[src/rtl/seq_det_pkg.sv]
// Shared types and constants for the word-level scheduler and its bit-serial
// run-end detector.
package seq_det_pkg;

  typedef enum logic [2:0] {
    IDLE  = 3'd0,
    SHIFT = 3'd1,
    FLUSH = 3'd2,
    DRAIN = 3'd3,
    DONE  = 3'd4
  } sched_state_e;

  // Length of the current run of 1s; R3 saturates.
  typedef enum logic [1:0] {
    R0 = 2'd0,
    R1 = 2'd1,
    R2 = 2'd2,
    R3 = 2'd3
  } run_state_e;

  typedef struct packed {
    sched_state_e state;
    run_state_e   run_state;
  } sched_dbg_t;

  localparam int MIN_RUN_LO = 1;
  localparam int MIN_RUN_HI = 3;

  function automatic int clamp_min_run(input int m);
    if (m < MIN_RUN_LO) return MIN_RUN_LO;
    if (m > MIN_RUN_HI) return MIN_RUN_HI;
    return m;
  endfunction

  function automatic run_state_e run_next(input run_state_e r, input logic x);
    if (!x) return R0;
    case (r)
      R0:      return R1;
      R1:      return R2;
      default: return R3;
    endcase
  endfunction

endpackage

[src/rtl/run_end_det.sv]
// Bit-serial detector: registers a hit pulse when a run of at least MIN_RUN
// consecutive 1s is ended by a 0.
module run_end_det
  import seq_det_pkg::*;
#(
  parameter int MIN_RUN = 2
) (
  input  logic       clk,
  input  logic       rst,
  input  logic       en,
  input  logic       clr,
  input  logic       x,
  output logic       y,
  output run_state_e run_state
);

  localparam int MIN_EFF = clamp_min_run(MIN_RUN);

  logic run_long;

  assign run_long = (int'(run_state) >= MIN_EFF);

  // y is a one-cycle pulse: it drops whenever the detector is not stepped.
  always_ff @(posedge clk or negedge rst) begin
    if (!rst) begin
      run_state <= R0;
      y         <= 1'b0;
    end else if (clr) begin
      run_state <= R0;
      y         <= 1'b0;
    end else if (en) begin
      run_state <= run_next(run_state, x);
      y         <= ~x & run_long;
    end else begin
      y         <= 1'b0;
    end
  end

endmodule

[src/rtl/seq_det_scheduler.sv]
// Word-level front end for run_end_det: shifts a word MSB-first plus one
// terminator 0 through the detector and returns the number of hits.
module seq_det_scheduler
  import seq_det_pkg::*;
#(
  parameter  int W       = 8,
  parameter  int MIN_RUN = 2,
  localparam int CNT_W   = $clog2(W + 2)
) (
  input  logic             clk,
  input  logic             rst,
  input  logic             in_valid,
  output logic             in_ready,
  input  logic [W-1:0]     in_word,
  input  logic             abort,
  output logic             out_valid,
  input  logic             out_ready,
  output logic [CNT_W-1:0] hit_count,
  output logic             bit_out,
  output logic             det_y,
  output sched_dbg_t       dbg
);

  localparam int IDX_W = (W > 1) ? $clog2(W) : 1;

  // Handshakes: a transfer happens on a rising edge where valid and ready are
  // both high; ready depends only on state, never on valid, and the producer
  // holds its word until the transfer.
  sched_state_e     state, state_nxt;
  logic [W-1:0]     shreg;
  logic [IDX_W-1:0] idx;
  logic             last_idx;
  logic             busy;
  logic             load;
  logic             det_en;
  logic             det_clr;
  logic             cnt_en;
  run_state_e       run_state;

  assign last_idx = (idx == IDX_W'(W - 1));

  always_ff @(posedge clk or negedge rst) begin
    if (!rst) state <= IDLE;
    else      state <= state_nxt;
  end

  always_comb begin
    state_nxt = state;
    case (state)
      IDLE:    if (in_valid) state_nxt = SHIFT;
      SHIFT:   if (abort) state_nxt = IDLE;
               else if (last_idx) state_nxt = FLUSH;
      FLUSH:   state_nxt = abort ? IDLE : DRAIN;
      DRAIN:   state_nxt = abort ? IDLE : DONE;
      DONE:    if (out_ready) state_nxt = IDLE;
      default: state_nxt = IDLE;
    endcase
  end

  always_comb begin
    in_ready  = 1'b0;
    out_valid = 1'b0;
    bit_out   = 1'b0;
    busy      = 1'b0;
    load      = 1'b0;
    det_en    = 1'b0;
    det_clr   = 1'b0;
    cnt_en    = 1'b0;
    case (state)
      IDLE: begin
        in_ready = 1'b1;
        load     = in_valid;
        det_clr  = in_valid;
      end
      // det_y in the first SHIFT cycle still belongs to the cleared detector.
      SHIFT: begin
        busy    = 1'b1;
        bit_out = shreg[W-1];
        det_en  = 1'b1;
        cnt_en  = det_y && (idx != '0);
      end
      FLUSH: begin
        busy   = 1'b1;
        det_en = 1'b1;
        cnt_en = det_y;
      end
      DRAIN: begin
        busy   = 1'b1;
        cnt_en = det_y;
      end
      DONE:    out_valid = 1'b1;
      default: ;
    endcase
  end

  always_ff @(posedge clk or negedge rst) begin
    if (!rst) begin
      shreg     <= '0;
      idx       <= '0;
      hit_count <= '0;
    end else if (load) begin
      shreg     <= in_word;
      idx       <= '0;
      hit_count <= '0;
    end else if (busy && abort) begin
      hit_count <= '0;
    end else begin
      if (state == SHIFT) begin
        shreg <= {shreg[W-2:0], 1'b0};
        idx   <= idx + 1'b1;
      end
      if (cnt_en && (hit_count != '1)) hit_count <= hit_count + 1'b1;
    end
  end

  run_end_det #(
    .MIN_RUN(MIN_RUN)
  ) u_det (
    .clk      (clk),
    .rst      (rst),
    .en       (det_en),
    .clr      (det_clr),
    .x        (bit_out),
    .y        (det_y),
    .run_state(run_state)
  );

  assign dbg.state     = state;
  assign dbg.run_state = run_state;

endmodule

[config.mk]
export PLATFORM = asap7
export DESIGN_NAME = seq_det_scheduler
export DESIGN_NICKNAME = d
export VERILOG_FILES = /design/src/rtl/seq_det_pkg.sv /design/src/rtl/run_end_det.sv /design/src/rtl/seq_det_scheduler.sv
export SDC_FILE = /design/constraint.sdc
export NUM_CORES = 1
export LEC_CHECK = 0
export ABC_AREA = 1
export BUFFER_PORTS_ARGS = -buffer_cell BUFx2_ASAP7_75t_R
export CAP_MARGIN = 30
export CORE_MARGIN = 1
export CORE_UTILIZATION = 45
export CORNER = TC
export DETAILED_ROUTE_END_ITERATION = 12
export GPL_ROUTABILITY_DRIVEN = 0
export PLACE_DENSITY = 0.81
export SYNTH_ARGS = -nofsm -noshare
export SYNTH_HDL_FRONTEND = slang
export SYNTH_SLANG_ARGS = --single-unit
[constraint.sdc]
# times in ps, capacitances in fF
create_clock -name clk -period 221 [get_ports clk]
set_input_delay 44.2 -clock clk [delete_from_list [all_inputs] [get_ports clk]]
set_output_delay 44.2 -clock clk [all_outputs]
set_load 2 [all_outputs]
* After elaboration in Yosys (flattened, before gate mapping)
Cells that the tools add are included.
** Storage, ports and cells
- Register bits :: 21
- Bits in latches :: 0
- Bits in writable memories :: 0
- Bits in read-only memories :: 0
- Input bits :: 13
- Memories kept :: 0
** Operators by class
- Add/subtract/negate cells :: 2
- Multipliers :: 0
- Divide/modulo/power cells :: 0
- Magnitude comparators :: 1
- Equal/unequal tests :: 11
- Shifts and indexed selects :: 0
- Mux-type cells :: 33
- Bitwise gates (word level) :: 2
- Reduce and logical (&&, ||, !) cells :: 14
** Operator list (count)
- $mux 3 :: 8
- $mux 8 :: 3
- $pmux 3 s5 :: 1
- $mux 4 :: 3
- $mux 1 :: 11
- $mux 2 :: 5
- $eq 3x2->1 const B :: 2
- $eq 3x3->1 const B :: 2
- $ne 2x2->1 const B :: 3
- $reduce_bool 3->1 :: 2
- $add 4x1->4 const B :: 1
- $ne 4x4->1 const B :: 1
- $pmux 2 s2 :: 1
- $reduce_bool 2->1 :: 2
- $reduce_or 2->1 :: 2
- $add 3x1->3 const B :: 1
- $eq 3x1->1 const B :: 1
- $logic_and 1x1->1 :: 3
- $logic_not 3->1 :: 1
- $ne 3x3->1 const B :: 1
- $reduce_and 3->1 :: 1
- $reduce_or 3->1 :: 1
- $eq 2x1->1 const B :: 1
- $ge 2x2->1 const B :: 1
- 5 further kinds :: 5

* Logic depth before layout (Yosys ltp)
Gate-level depths: netlist of run 1.
- Depth after elaboration :: 8
- Gate-level depth with buffers :: 8
- Mapped depth without buffers :: 7

* Hierarchy
A second synthesis of run 1 with hierarchy kept.
** Unflattened totals
- Cell total of the unflattened synthesis :: 141
- Area total of the unflattened synthesis :: 19.523 µm²
** By module, submodules not included
- seq_det_scheduler :: instances 1, cells an instance 122, area each 17.029 µm², sequential area each 6.823 µm²
- run_end_det :: instances 1, cells an instance 19, area each 2.493 µm², sequential area each 1.137 µm²

* Worst setup path after synthesis of run 1
OpenSTA, ideal clock, no wires.
- Path kind :: register to register
- From :: register state[1]
- To :: register shreg[7]
- Arrival :: 228.5 ps
- Data required time :: 200.0 ps
- Path slack :: -28.5 ps
- Cell stages (with the launch flop) :: 7
- Period minus slack after synthesis :: 249.5 ps
- Cells stage by stage :: DFFASRHQNx1 > NAND2x2 > NOR2x2 > NAND2x2 > INVx4 > OR3x1 > NAND2x2
** On the way
- Word-level cells in the longest chain between the ends :: 6
- Elaborated cells on any way between the ends :: 12
- Those cells by class :: eq/ne (4); mux (3); reduce/logical (5)
** Ends and longest elaborated chain
- from (decl) :: line seq_det_scheduler.sv:29 : sched_state_e state, state_nxt;
- from (signal assigned) :: line seq_det_scheduler.sv:44 : else state <= state_nxt;
- $eq 3x1->1 / $eq 3x2->1 (equally long branches) :: line seq_det_scheduler.sv:69, seq_det_scheduler.sv:108
- $reduce_or 3->1 (no line)
- $mux 1 :: line seq_det_scheduler.sv:69 : case (state)
- $logic_and 1x1->1 :: line seq_det_scheduler.sv:105 : end else if (busy && abort) begin
- $ne 2x2->1 (no line)
- $reduce_and 2->1 (no line)
- to (signal assigned) :: line seq_det_scheduler.sv:102 : shreg <= in_word;
- to (signal assigned) :: line seq_det_scheduler.sv:109 : shreg <= {shreg[W-2:0], 1'b0};
- to (decl) :: line seq_det_scheduler.sv:30 : logic [W-1:0] shreg;
Parallel ways exist; a longest one is shown, timed or not.
A chain may end at the register's enable or synchronous reset.

* Worst setup path in the final report of run 1
Ends and elaborated chain as after synthesis.

==> results.cfg, run 1 <==
[detailed_routing]
drt_pre_antenna_iters = 3
ant_nets = 0
detail_route.iter0.violations = 11
routed-wl-m3_um = 199
wl_m2_um = 133
routed_via_count_divided_by_cell_count = 5.45
wl_m4_um = 25
totalWireLength_um = 369
total_via_count_after_detailed_routing = 1451
remaining_drc_errors = 0
wl_per_cell_um = 1.39

[setup_path]
crit_slowest_cell = DFFASRHQNx1
criticalPathCategory = reg2reg
critical-path-top-cell-by-count = NAND2x2
end_kind = flop
setup.worst_path.start_class = flop
rr_worst_depth = 6
worst_ep_required_time_ps = 255
cp_top_family = simple AND/OR/NAND/NOR gates
crit_arrival_ps = 296
cp.buffers_inverters = 1
crit_path_max_incr_delay_ps = 85
cell_breakdown_of_the_critical_path = AND3x4 -> BUFx3 -> NAND2x2 -> AND2x6 -> AOI21x1 -> NAND2x2
crit_path_max_fanout = 8
path_depth = 6

[hold_path]
hold_class = in2async

[logic_synthesis]
area_fraction_in_and_or_nand_and_nor_cells_after_synthesis_pct = 30.4
synth-adder-area-share_pct = 0
yosys.cell_types.count = 29
post_synth_xor_area_fraction_pct = 1.62
synth_async_sr_flop_share_pct = 100
synth_compound_area_share_pct = 19.0
netlist_instances = 144
synth_seq_area_share_pct = 40.3
syn_area_per_cell_um2 = 0.137
postSynthRegisterBits = 21
post_synth_design_cell_area_um2 = 19.8
synth_flop_cell = DFFASRHQNx1
yosys_warnings = 1
largest_family_of_logic_cells_by_synthesized_area = simple AND/OR/NAND/NOR gates

[floorplanning]
dieHeight_um = 8.63
row_count = 24
coreArea_um2 = 42.7
ioPinCount = 26
initial_utilization_pct = 46.3
chipWidth_um = 8.63
dieArea_um2 = 74.4

[global_routing]
largest_net_degree_at_the_start_of_global_routing = 22
first_pass_grt_wire_length_um = 617
globalRouteOverflowTotal = 0
grt_pass1_vias = 1420
grtUsageTotal_pct = 6.24

[placement]
detailedPlacementHpwl_um = 264
count_of_input_and_output_buffers = 25
dpl-instance-area_um2 = 25.2

[power_and_ir_drop]
pwr-share-clk_pct = 8.4
peakVddDrop_uv = 6610
power.internal_uw = 455
sw_share_pct = 43.2
p_switching_uw = 346
powerDensity_nw_per_um2 = 28000
report.power.total_uw = 801
p_seq_share_pct = 23.6
comb_power_share_pct = 68.0
power.leakage_nw = 23.7

[clock_network]
postCtsHoldBufs = 0
cts_max_path_buffers = 2
cts_inserted_buffers = 3
clkTransAtPathRegs_ps = 38
tritoncts_clock_tree = built
clk-insertion-delay-late_ps = 48
clock_root_buffer = BUFx2
htreeDepth = 1
cts_sinks = 21

[cells_and_area]
antenna-diode-count = 0
layout-drive-gt1-share_pct = 50.0
area_growth_syn_to_layout_pct = 44.9
postLayoutCoreUtil_pct = 67.1
finish.instance_area_um2 = 28.6
nets = 232

[timing]
count_of_endpoints_failing_hold_in_the_final_timing_report = 0
unrepaired_setup_endpoints_after_global_routing = true
setup-violations-final = 24
worst_slack_ps = -41.0
fin_crit_ps = 262
max_clock_freq_mhz = 3820
worst_slew_pin_slew_ps = 94.3
slew_headroom_pct = 70.5
final.setup.tns_ps = -659
crit_share_post_route_pct = 119
worst_hold_slack_ps = 2.15
fin_skew_ps = 4.85
timing.final.max_slew_violations = 0

[run]
max_cap_viol_count = 0

[status]
run_status = finished with violations
failed_checks = negative setup slack
final timing paths:
check | startpoint | end | slack (ps)
setup / recovery | state[1] | shreg[7] | -41
hold / removal | rst | shreg[2] | 2
setup reg to reg | state[1] | shreg[7] | -41
hold reg to reg | shreg[1] | shreg[2] | 67
max in group asynchronous | rst | idx[2] | 194
min in group clk | in_word[2] | shreg[2] | 9
cell type report:
class / count / area (um^2)
Inverter: 26 / 1.37
Fill cell: 211 / 14.1
Timing Repair Buffer: 52 / 5.16
Tie cell: 21 / 0.919
Tap cell: 48 / 1.40
Multi-Input combinational cell: 94 / 11.4
Clock buffer: 4 / 0.423
Sequential cell: 21 / 7.96
cells in the mapped netlist, types with 3 or more instances:
library cell  instances  area share [%]
AND2x2                3             1.3
AND3x1                6             2.7
AO21x1                7             3.1
AOI21x1               4             2.4
DFFASRHQNx1          21              40
INVx1                21             4.6
NAND2x1              16             7.1
NAND2x2               4             3.0
NAND3x1               5             4.1
NOR2x1               15             6.6
NOR2x2                3             2.2
OA21x2                9             4.6
OAI21x1              10             5.9
stage by stage:
step,std cells,setup slack [ps]
floorplan,164,-27.3
global placement,249,-13.5
detailed placement,249,-17.4
CTS,263,-41.9
global route,266,-48.5
finish,266,-41.0
kinds of logic (layout without fill, tap and decap cells):
logic type	Yosys count	count (layout)
AND/OR/NAND/NOR	57	58
AO/OA/AOI/OAI	34	34
buffers and inverters	29	82
flip-flops	21	21
XOR/XNOR	2	2
other	1	21
cell usage in the layout (no fill, tap or decap):
cell         instances
BUFx3               19
AND3x1               5
NOR2x1               7
OA211x2              1
BUFx10               1
AND3x2               1
INVx6                1
BUFx6f              15
NAND3x1              4
AND2x2               3
NAND3x2              1
TIEHIx1             21
INVx2                6
AOI211x1             2
NOR3x2               1
INVx4                1
OA21x2               9
AND3x4               1
NOR2x2              11
AO21x1               7
AOI21x1              4
NAND2x1              9
AND2x6               1
OR3x1                1
OAI21x1             10
INVx1               17
NAND2x2             12
OR2x2                1
DFFASRHQNx1         21
XOR2x2               2
INVx3                1
BUFx2               21
AO32x1               1
power by group through the flow:
stage                     sequential (mW)  combinational (mW)  clock, mW
final                               0.189               0.545     0.0676
after global routing                0.191               0.568     0.0725
after CTS                           0.189               0.511     0.0692
after detailed placement            0.193               0.415          0
after global placement              0.192               0.412          0
after floorplan                     0.190               0.322          0
metal layers:
| layer | global-route usage [%] | share of wire (%) |
|---|---|---|
| M7 | 0 | 0 |
| M6 | 0 | 0 |
| M5 | 2.11 | 3.0 |
| M4 | 1.58 | 6.8 |
| M3 | 13.2 | 54 |
| M2 | 13.3 | 36 |
registers in the layout (all words and copies together) (netlist names):
signal	count
idx	3
hit_count	4
u_det.run_state	2
state	3
u_det.y	1
shreg	8
repair_timing:
item                                    CTS  global route
endpoints found under the setup margin   26            28
cloned                                    2             0
gates resized for setup                  26            18
setup buffers                             9             4
pin swaps                                12             7
(Power assumes the default switching activity.)
==> run 2: changes to the inputs <==
Settings changed: PLACE_DENSITY 0.81 to 0.79.
Clock period 221 ps to 330 ps, I/O delays scaled along.
==> run 2 against run 1 <==
Net effect: the run now ends clean; largest cell class unchanged; highest routed layer unchanged; sequential share of layout area is 5.7 points higher; via count down 10%; non-clock buffer count shrank 27; clock skew fell by 0.59 ps; register-to-register slack better by 87 ps; final area down 17%.
==> results.cfg, run 2 (same netlist as run 1, synthesis figures left out) <==
[timing]
count_of_endpoints_failing_hold_in_the_final_timing_report = 0
timing.final.max_slew_violations = 0
max_clock_freq_mhz = 3150
fin_skew_ps = 4.25
slew_headroom_pct = 71.0
crit_share_post_route_pct = 96.2
final.setup.tns_ps = 0
worst_slew_pin_slew_ps = 92.8
unrepaired_setup_endpoints_after_global_routing = false
fin_crit_ps = 317
setup-violations-final = 0

[floorplanning]
row_count = 24
coreArea_um2 = 42.7
dieArea_um2 = 74.4
dieHeight_um = 8.63
ioPinCount = 26
initial_utilization_pct = 46.3
chipWidth_um = 8.63

[detailed_routing]
drt_pre_antenna_iters = 3
total_via_count_after_detailed_routing = 1305
ant_nets = 0
wl_per_cell_um = 1.29
routed_via_count_divided_by_cell_count = 5.48
detail_route.iter0.violations = 35
remaining_drc_errors = 0
totalWireLength_um = 306

[setup_path]
worst_reg_to_reg_setup_slack_ps = 46
setup.worst_path.start_class = flop
crit_start = state[2]
worst_ep_required_time_ps = 264
rr_worst_depth = 6
crit_path_max_fanout = 6
crit_arrival_ps = 251
criticalPathCategory = reg2out
end_kind = output port
worst_r2r_endpoint = shreg[7]
regToRegStartpoint = state[1]

[power_and_ir_drop]
power.leakage_nw = 15.7
powerDensity_nw_per_um2 = 16500
report.power.total_uw = 392
peakVddDrop_uv = 3040

[clock_network]
htreeDepth = 1
cts_max_path_buffers = 2
clkTransAtPathRegs_ps = 35
tritoncts_clock_tree = built
post-cts-setup-buffer-count = 0
postCtsHoldBufs = 0
cts_resized = 0
clk-insertion-delay-late_ps = 47
cts_inserted_buffers = 3
cts_sinks = 21
clock_root_buffer = BUFx2

[cells_and_area]
finish.instance_area_um2 = 23.8
layoutNonFillerInstCount = 238
mostFrequentLayoutCells = 29 x BUFx2, 21 x INVx1, 21 x DFFASRHQNx1, 21 x TIEHIx1, 16 x NAND2x1
area_growth_syn_to_layout_pct = 20.3
postLayoutCoreUtil_pct = 55.7
largest_register_ff_count = 8
largest_registers = shreg: 8 flops, hit_count: 4 flops
antenna-diode-count = 0
nets = 204
layout_commonest_cell = BUFx2
layout-drive-gt1-share_pct = 31.1
top_register = shreg

[placement]
detailedPlacementHpwl_um = 242
place.detailed.instances = 234
dpl-instance-area_um2 = 23.5
count_of_input_and_output_buffers = 25

[status]
run_status = complete, no violations

[run]
max_cap_viol_count = 0

[global_routing]
largest_net_degree_at_the_start_of_global_routing = 22
first_pass_grt_wire_length_um = 531
grtUsageTotal_pct = 5.36
grt_pass1_vias = 1252
globalRouteOverflowTotal = 0

[hold_path]
hold_class = in2async
run 2: cell types whose count changed in the layout (fill, tap and decap cells not counted), sizes merged:
cell / before / now
NAND2: 21 / 20
BUF: 56 / 29
run 2: worst max path at each step:
stage / to / slack (ps) / depth (start not counted)
3_3_place_gp: shreg[7] / 53 / 6
3_5_place_dp: shreg[7] / 47 / 6
4_1_cts: bit_out / 13 / 4
6_report: bit_out / 13 / 4
5_1_grt: bit_out / 3 / 4
2_1_floorplan: shreg[7] / 81 / 6
run 2: worst max-delay path: stages, from the launching register on:
cell and delay, ps:
DFFASRHQNx1 97, AND3x4 53, NAND2x1 21, INVx1 11, BUFx2 22
run 2: final cells by class:
cell class                 instances  area (um^2)
tie                               21        0.919
multi-input combinational         93         10.1
timing repair buffer              25         1.82
tap                               48         1.40
fill                             232         18.9
inverter                          26         1.30
sequential                        21         7.96
clock buffer                       4        0.292
run 2: through the flow:
stage | hold slack [ps] | setup slack (ps)
4_1_cts | 25.1 | 12.9
6_report | 24.5 | 12.5
3_3_place_gp | 70.4 | 52.6
2_1_floorplan | 44.8 | 80.5
5_1_grt | 24.6 | 3.14
3_5_place_dp | 71.5 | 47.1
run 2: report_power, final:
part           internal (mW)  leakage (nW)  switching, mW  total [mW]
combinational         0.0923          12.1          0.136       0.228
clock                 0.0124         0.273         0.0222      0.0346
sequential             0.103          3.35         0.0271       0.130
total                  0.207          15.7          0.185       0.392
run 2: routing by layer:
metal / track usage [%] / vias up / routed length, um
M6: 0 / 0 / 0
M1: - / 525 / -
M2: 12.4 / 713 / 124
M7: 0 / - / 0
M3: 10.0 / 54 / 150
M4: 1.74 / 13 / 22
M5: 2.05 / 0 / 10
==> run 3: changes to the inputs <==
Settings changed: BUFFER_PORTS_ARGS -buffer_cell BUFx2_ASAP7_75t_R to default, DONT_BUFFER_PORTS from default to 1, PLACE_DENSITY 0.79 to 0.73.
==> run 3 against run 2 <==
Net effect: clock skew shrank 0.092 ps; sequential power barely moved; clock-buffer cell count did not move; flip-flop and latch count is the same; setup slack improved by 15 ps.
==> results.cfg, run 3 (same netlist as run 1, synthesis figures left out) <==
[placement]
place_ws_ps = 64.4
detailedPlacementHpwl_um = 248
dpl-instance-area_um2 = 21.7
count_of_input_and_output_buffers = 0

[clock_network]
cts_sinks = 21
clk-insertion-delay-late_ps = 47
clkTransAtPathRegs_ps = 36
cts_inserted_buffers = 3
clock_root_buffer = BUFx2
htreeDepth = 1
cts_max_path_buffers = 2
postCtsHoldBufs = 1
cts_resized = 0
post-cts-setup-buffer-count = 0
tritoncts_clock_tree = built

[setup_path]
worst_ep_required_time_ps = 264
criticalPathCategory = reg2out
worst_r2r_endpoint = shreg[5]
crit_path_max_fanout = 6
setup.worst_path.start_class = flop
setup.worst_path.end = bit_out
cell_breakdown_of_the_critical_path = AND3x4 -> NAND2x1 -> INVx1
crit_path_max_incr_delay_ps = 97
crit_arrival_ps = 236
rr_worst_depth = 6
crit_start = state[2]
path_depth = 3
crit_slowest_cell = DFFASRHQNx1
cp_top_family = flip-flops
end_kind = output port
cp.buffers_inverters = 1
regToRegStartpoint = state[0]
worst_reg_to_reg_setup_slack_ps = 61

[global_routing]
grt_pass1_vias = 1249
largest_net_degree_at_the_start_of_global_routing = 22
first_pass_grt_wire_length_um = 548
grtUsageTotal_pct = 5.56
globalRouteOverflowTotal = 0

[detailed_routing]
drt_pre_antenna_iters = 2
ant_nets = 0
wl_per_cell_um = 1.44
routed_via_count_divided_by_cell_count = 5.63
detail_route.iter0.violations = 4
totalWireLength_um = 309
remaining_drc_errors = 0
total_via_count_after_detailed_routing = 1210

[power_and_ir_drop]
peakVddDrop_uv = 3660
comb_power_share_pct = 56.6
power.internal_uw = 198
p_seq_share_pct = 34.2
sw_share_pct = 47.8
p_switching_uw = 181
pwr-share-clk_pct = 9.2
powerDensity_nw_per_um2 = 17100
power.leakage_nw = 13.6

[floorplanning]
coreArea_um2 = 42.7
row_count = 24
chipWidth_um = 8.63
dieHeight_um = 8.63
dieArea_um2 = 74.4
initial_utilization_pct = 46.3
ioPinCount = 26

[run]
max_cap_viol_count = 0

[status]
run_status = complete, no violations

[timing]
count_of_endpoints_failing_hold_in_the_final_timing_report = 0
max_clock_freq_mhz = 3310
crit_share_post_route_pct = 91.6
final.setup.tns_ps = 0
fin_skew_ps = 4.16
unrepaired_setup_endpoints_after_global_routing = false
setup-violations-final = 0
slew_headroom_pct = 71.5
fin_crit_ps = 302
worst_slack_ps = 27.7
timing.final.max_slew_violations = 0
worst_slew_pin_slew_ps = 91.2

[hold_path]
hold_path_startpoint = in_word[2]
hold_class = in2reg

[cells_and_area]
finish.instance_area_um2 = 22.1
layout-drive-gt1-share_pct = 21.6
largest_registers = shreg: 8 flops, hit_count: 4 flops
largest_register_ff_count = 8
area_growth_syn_to_layout_pct = 11.9
top_register = shreg
fillers = 233
nets = 181
mostFrequentLayoutCells = 21 x INVx1, 21 x DFFASRHQNx1, 21 x TIEHIx1
antenna-diode-count = 0
[run 3: changes by cell type in the layout (fill, tap and decap cells not counted)]
cell / previous run / this run
BUFx2: 29 / 5
BUFx3: 0 / 1
[run 3: worst min-delay path by stage]
stage                   endpoint  slack, ps  cells past startpoint
CTS                     shreg[1]         15                      2
floorplan           hit_count[0]         45                      0
global route            shreg[2]         14                      2
detailed placement       u_det.y         45                      0
global placement         u_det.y         45                      0
finish                  shreg[2]         16                      2
[run 3: final cells by class]
class                      count  area [um^2]  share of cell area (%)
clock buffer                   4        0.292                    1.32
inverter                      26         1.30                    5.87
multi-input combinational     93         10.1                    45.6
sequential                    21         7.96                    36.0
tap                           48         1.40                    6.33
tie                           21        0.919                    4.16
timing repair buffer           2        0.160                   0.726
[run 3: through the flow]
stage	std cells	power [mW]	util [%]	hold slack (ps)
3_5_place_dp	210	0.345	50.9	45.4
5_1_grt	215	0.395	51.8	13.6
6_report	215	0.379	51.8	15.9
3_3_place_gp	210	0.342	50.9	45.3
4_1_cts	215	0.381	51.8	14.7
2_1_floorplan	164	0.332	-	44.8
[run 3: per-layer routing]
layer | vias to the layer above | wire length [um] | GRT usage (%)
M7 | - | 0 | 0
M6 | 0 | 0 | 0
M5 | 0 | 11 | 2.00
M4 | 11 | 32 | 2.12
M3 | 76 | 149 | 11.4
M2 | 644 | 115 | 11.6
M1 | 479 | - | -
[run 3: power groups by stage]
stage	sequential [mW]	clock, mW	combinational (mW)
floorplan	0.128	0	0.205
global placement	0.131	0	0.211
detailed placement	0.132	0	0.213
CTS	0.130	0.0358	0.215
global route	0.132	0.0371	0.227
finish	0.130	0.0347	0.214
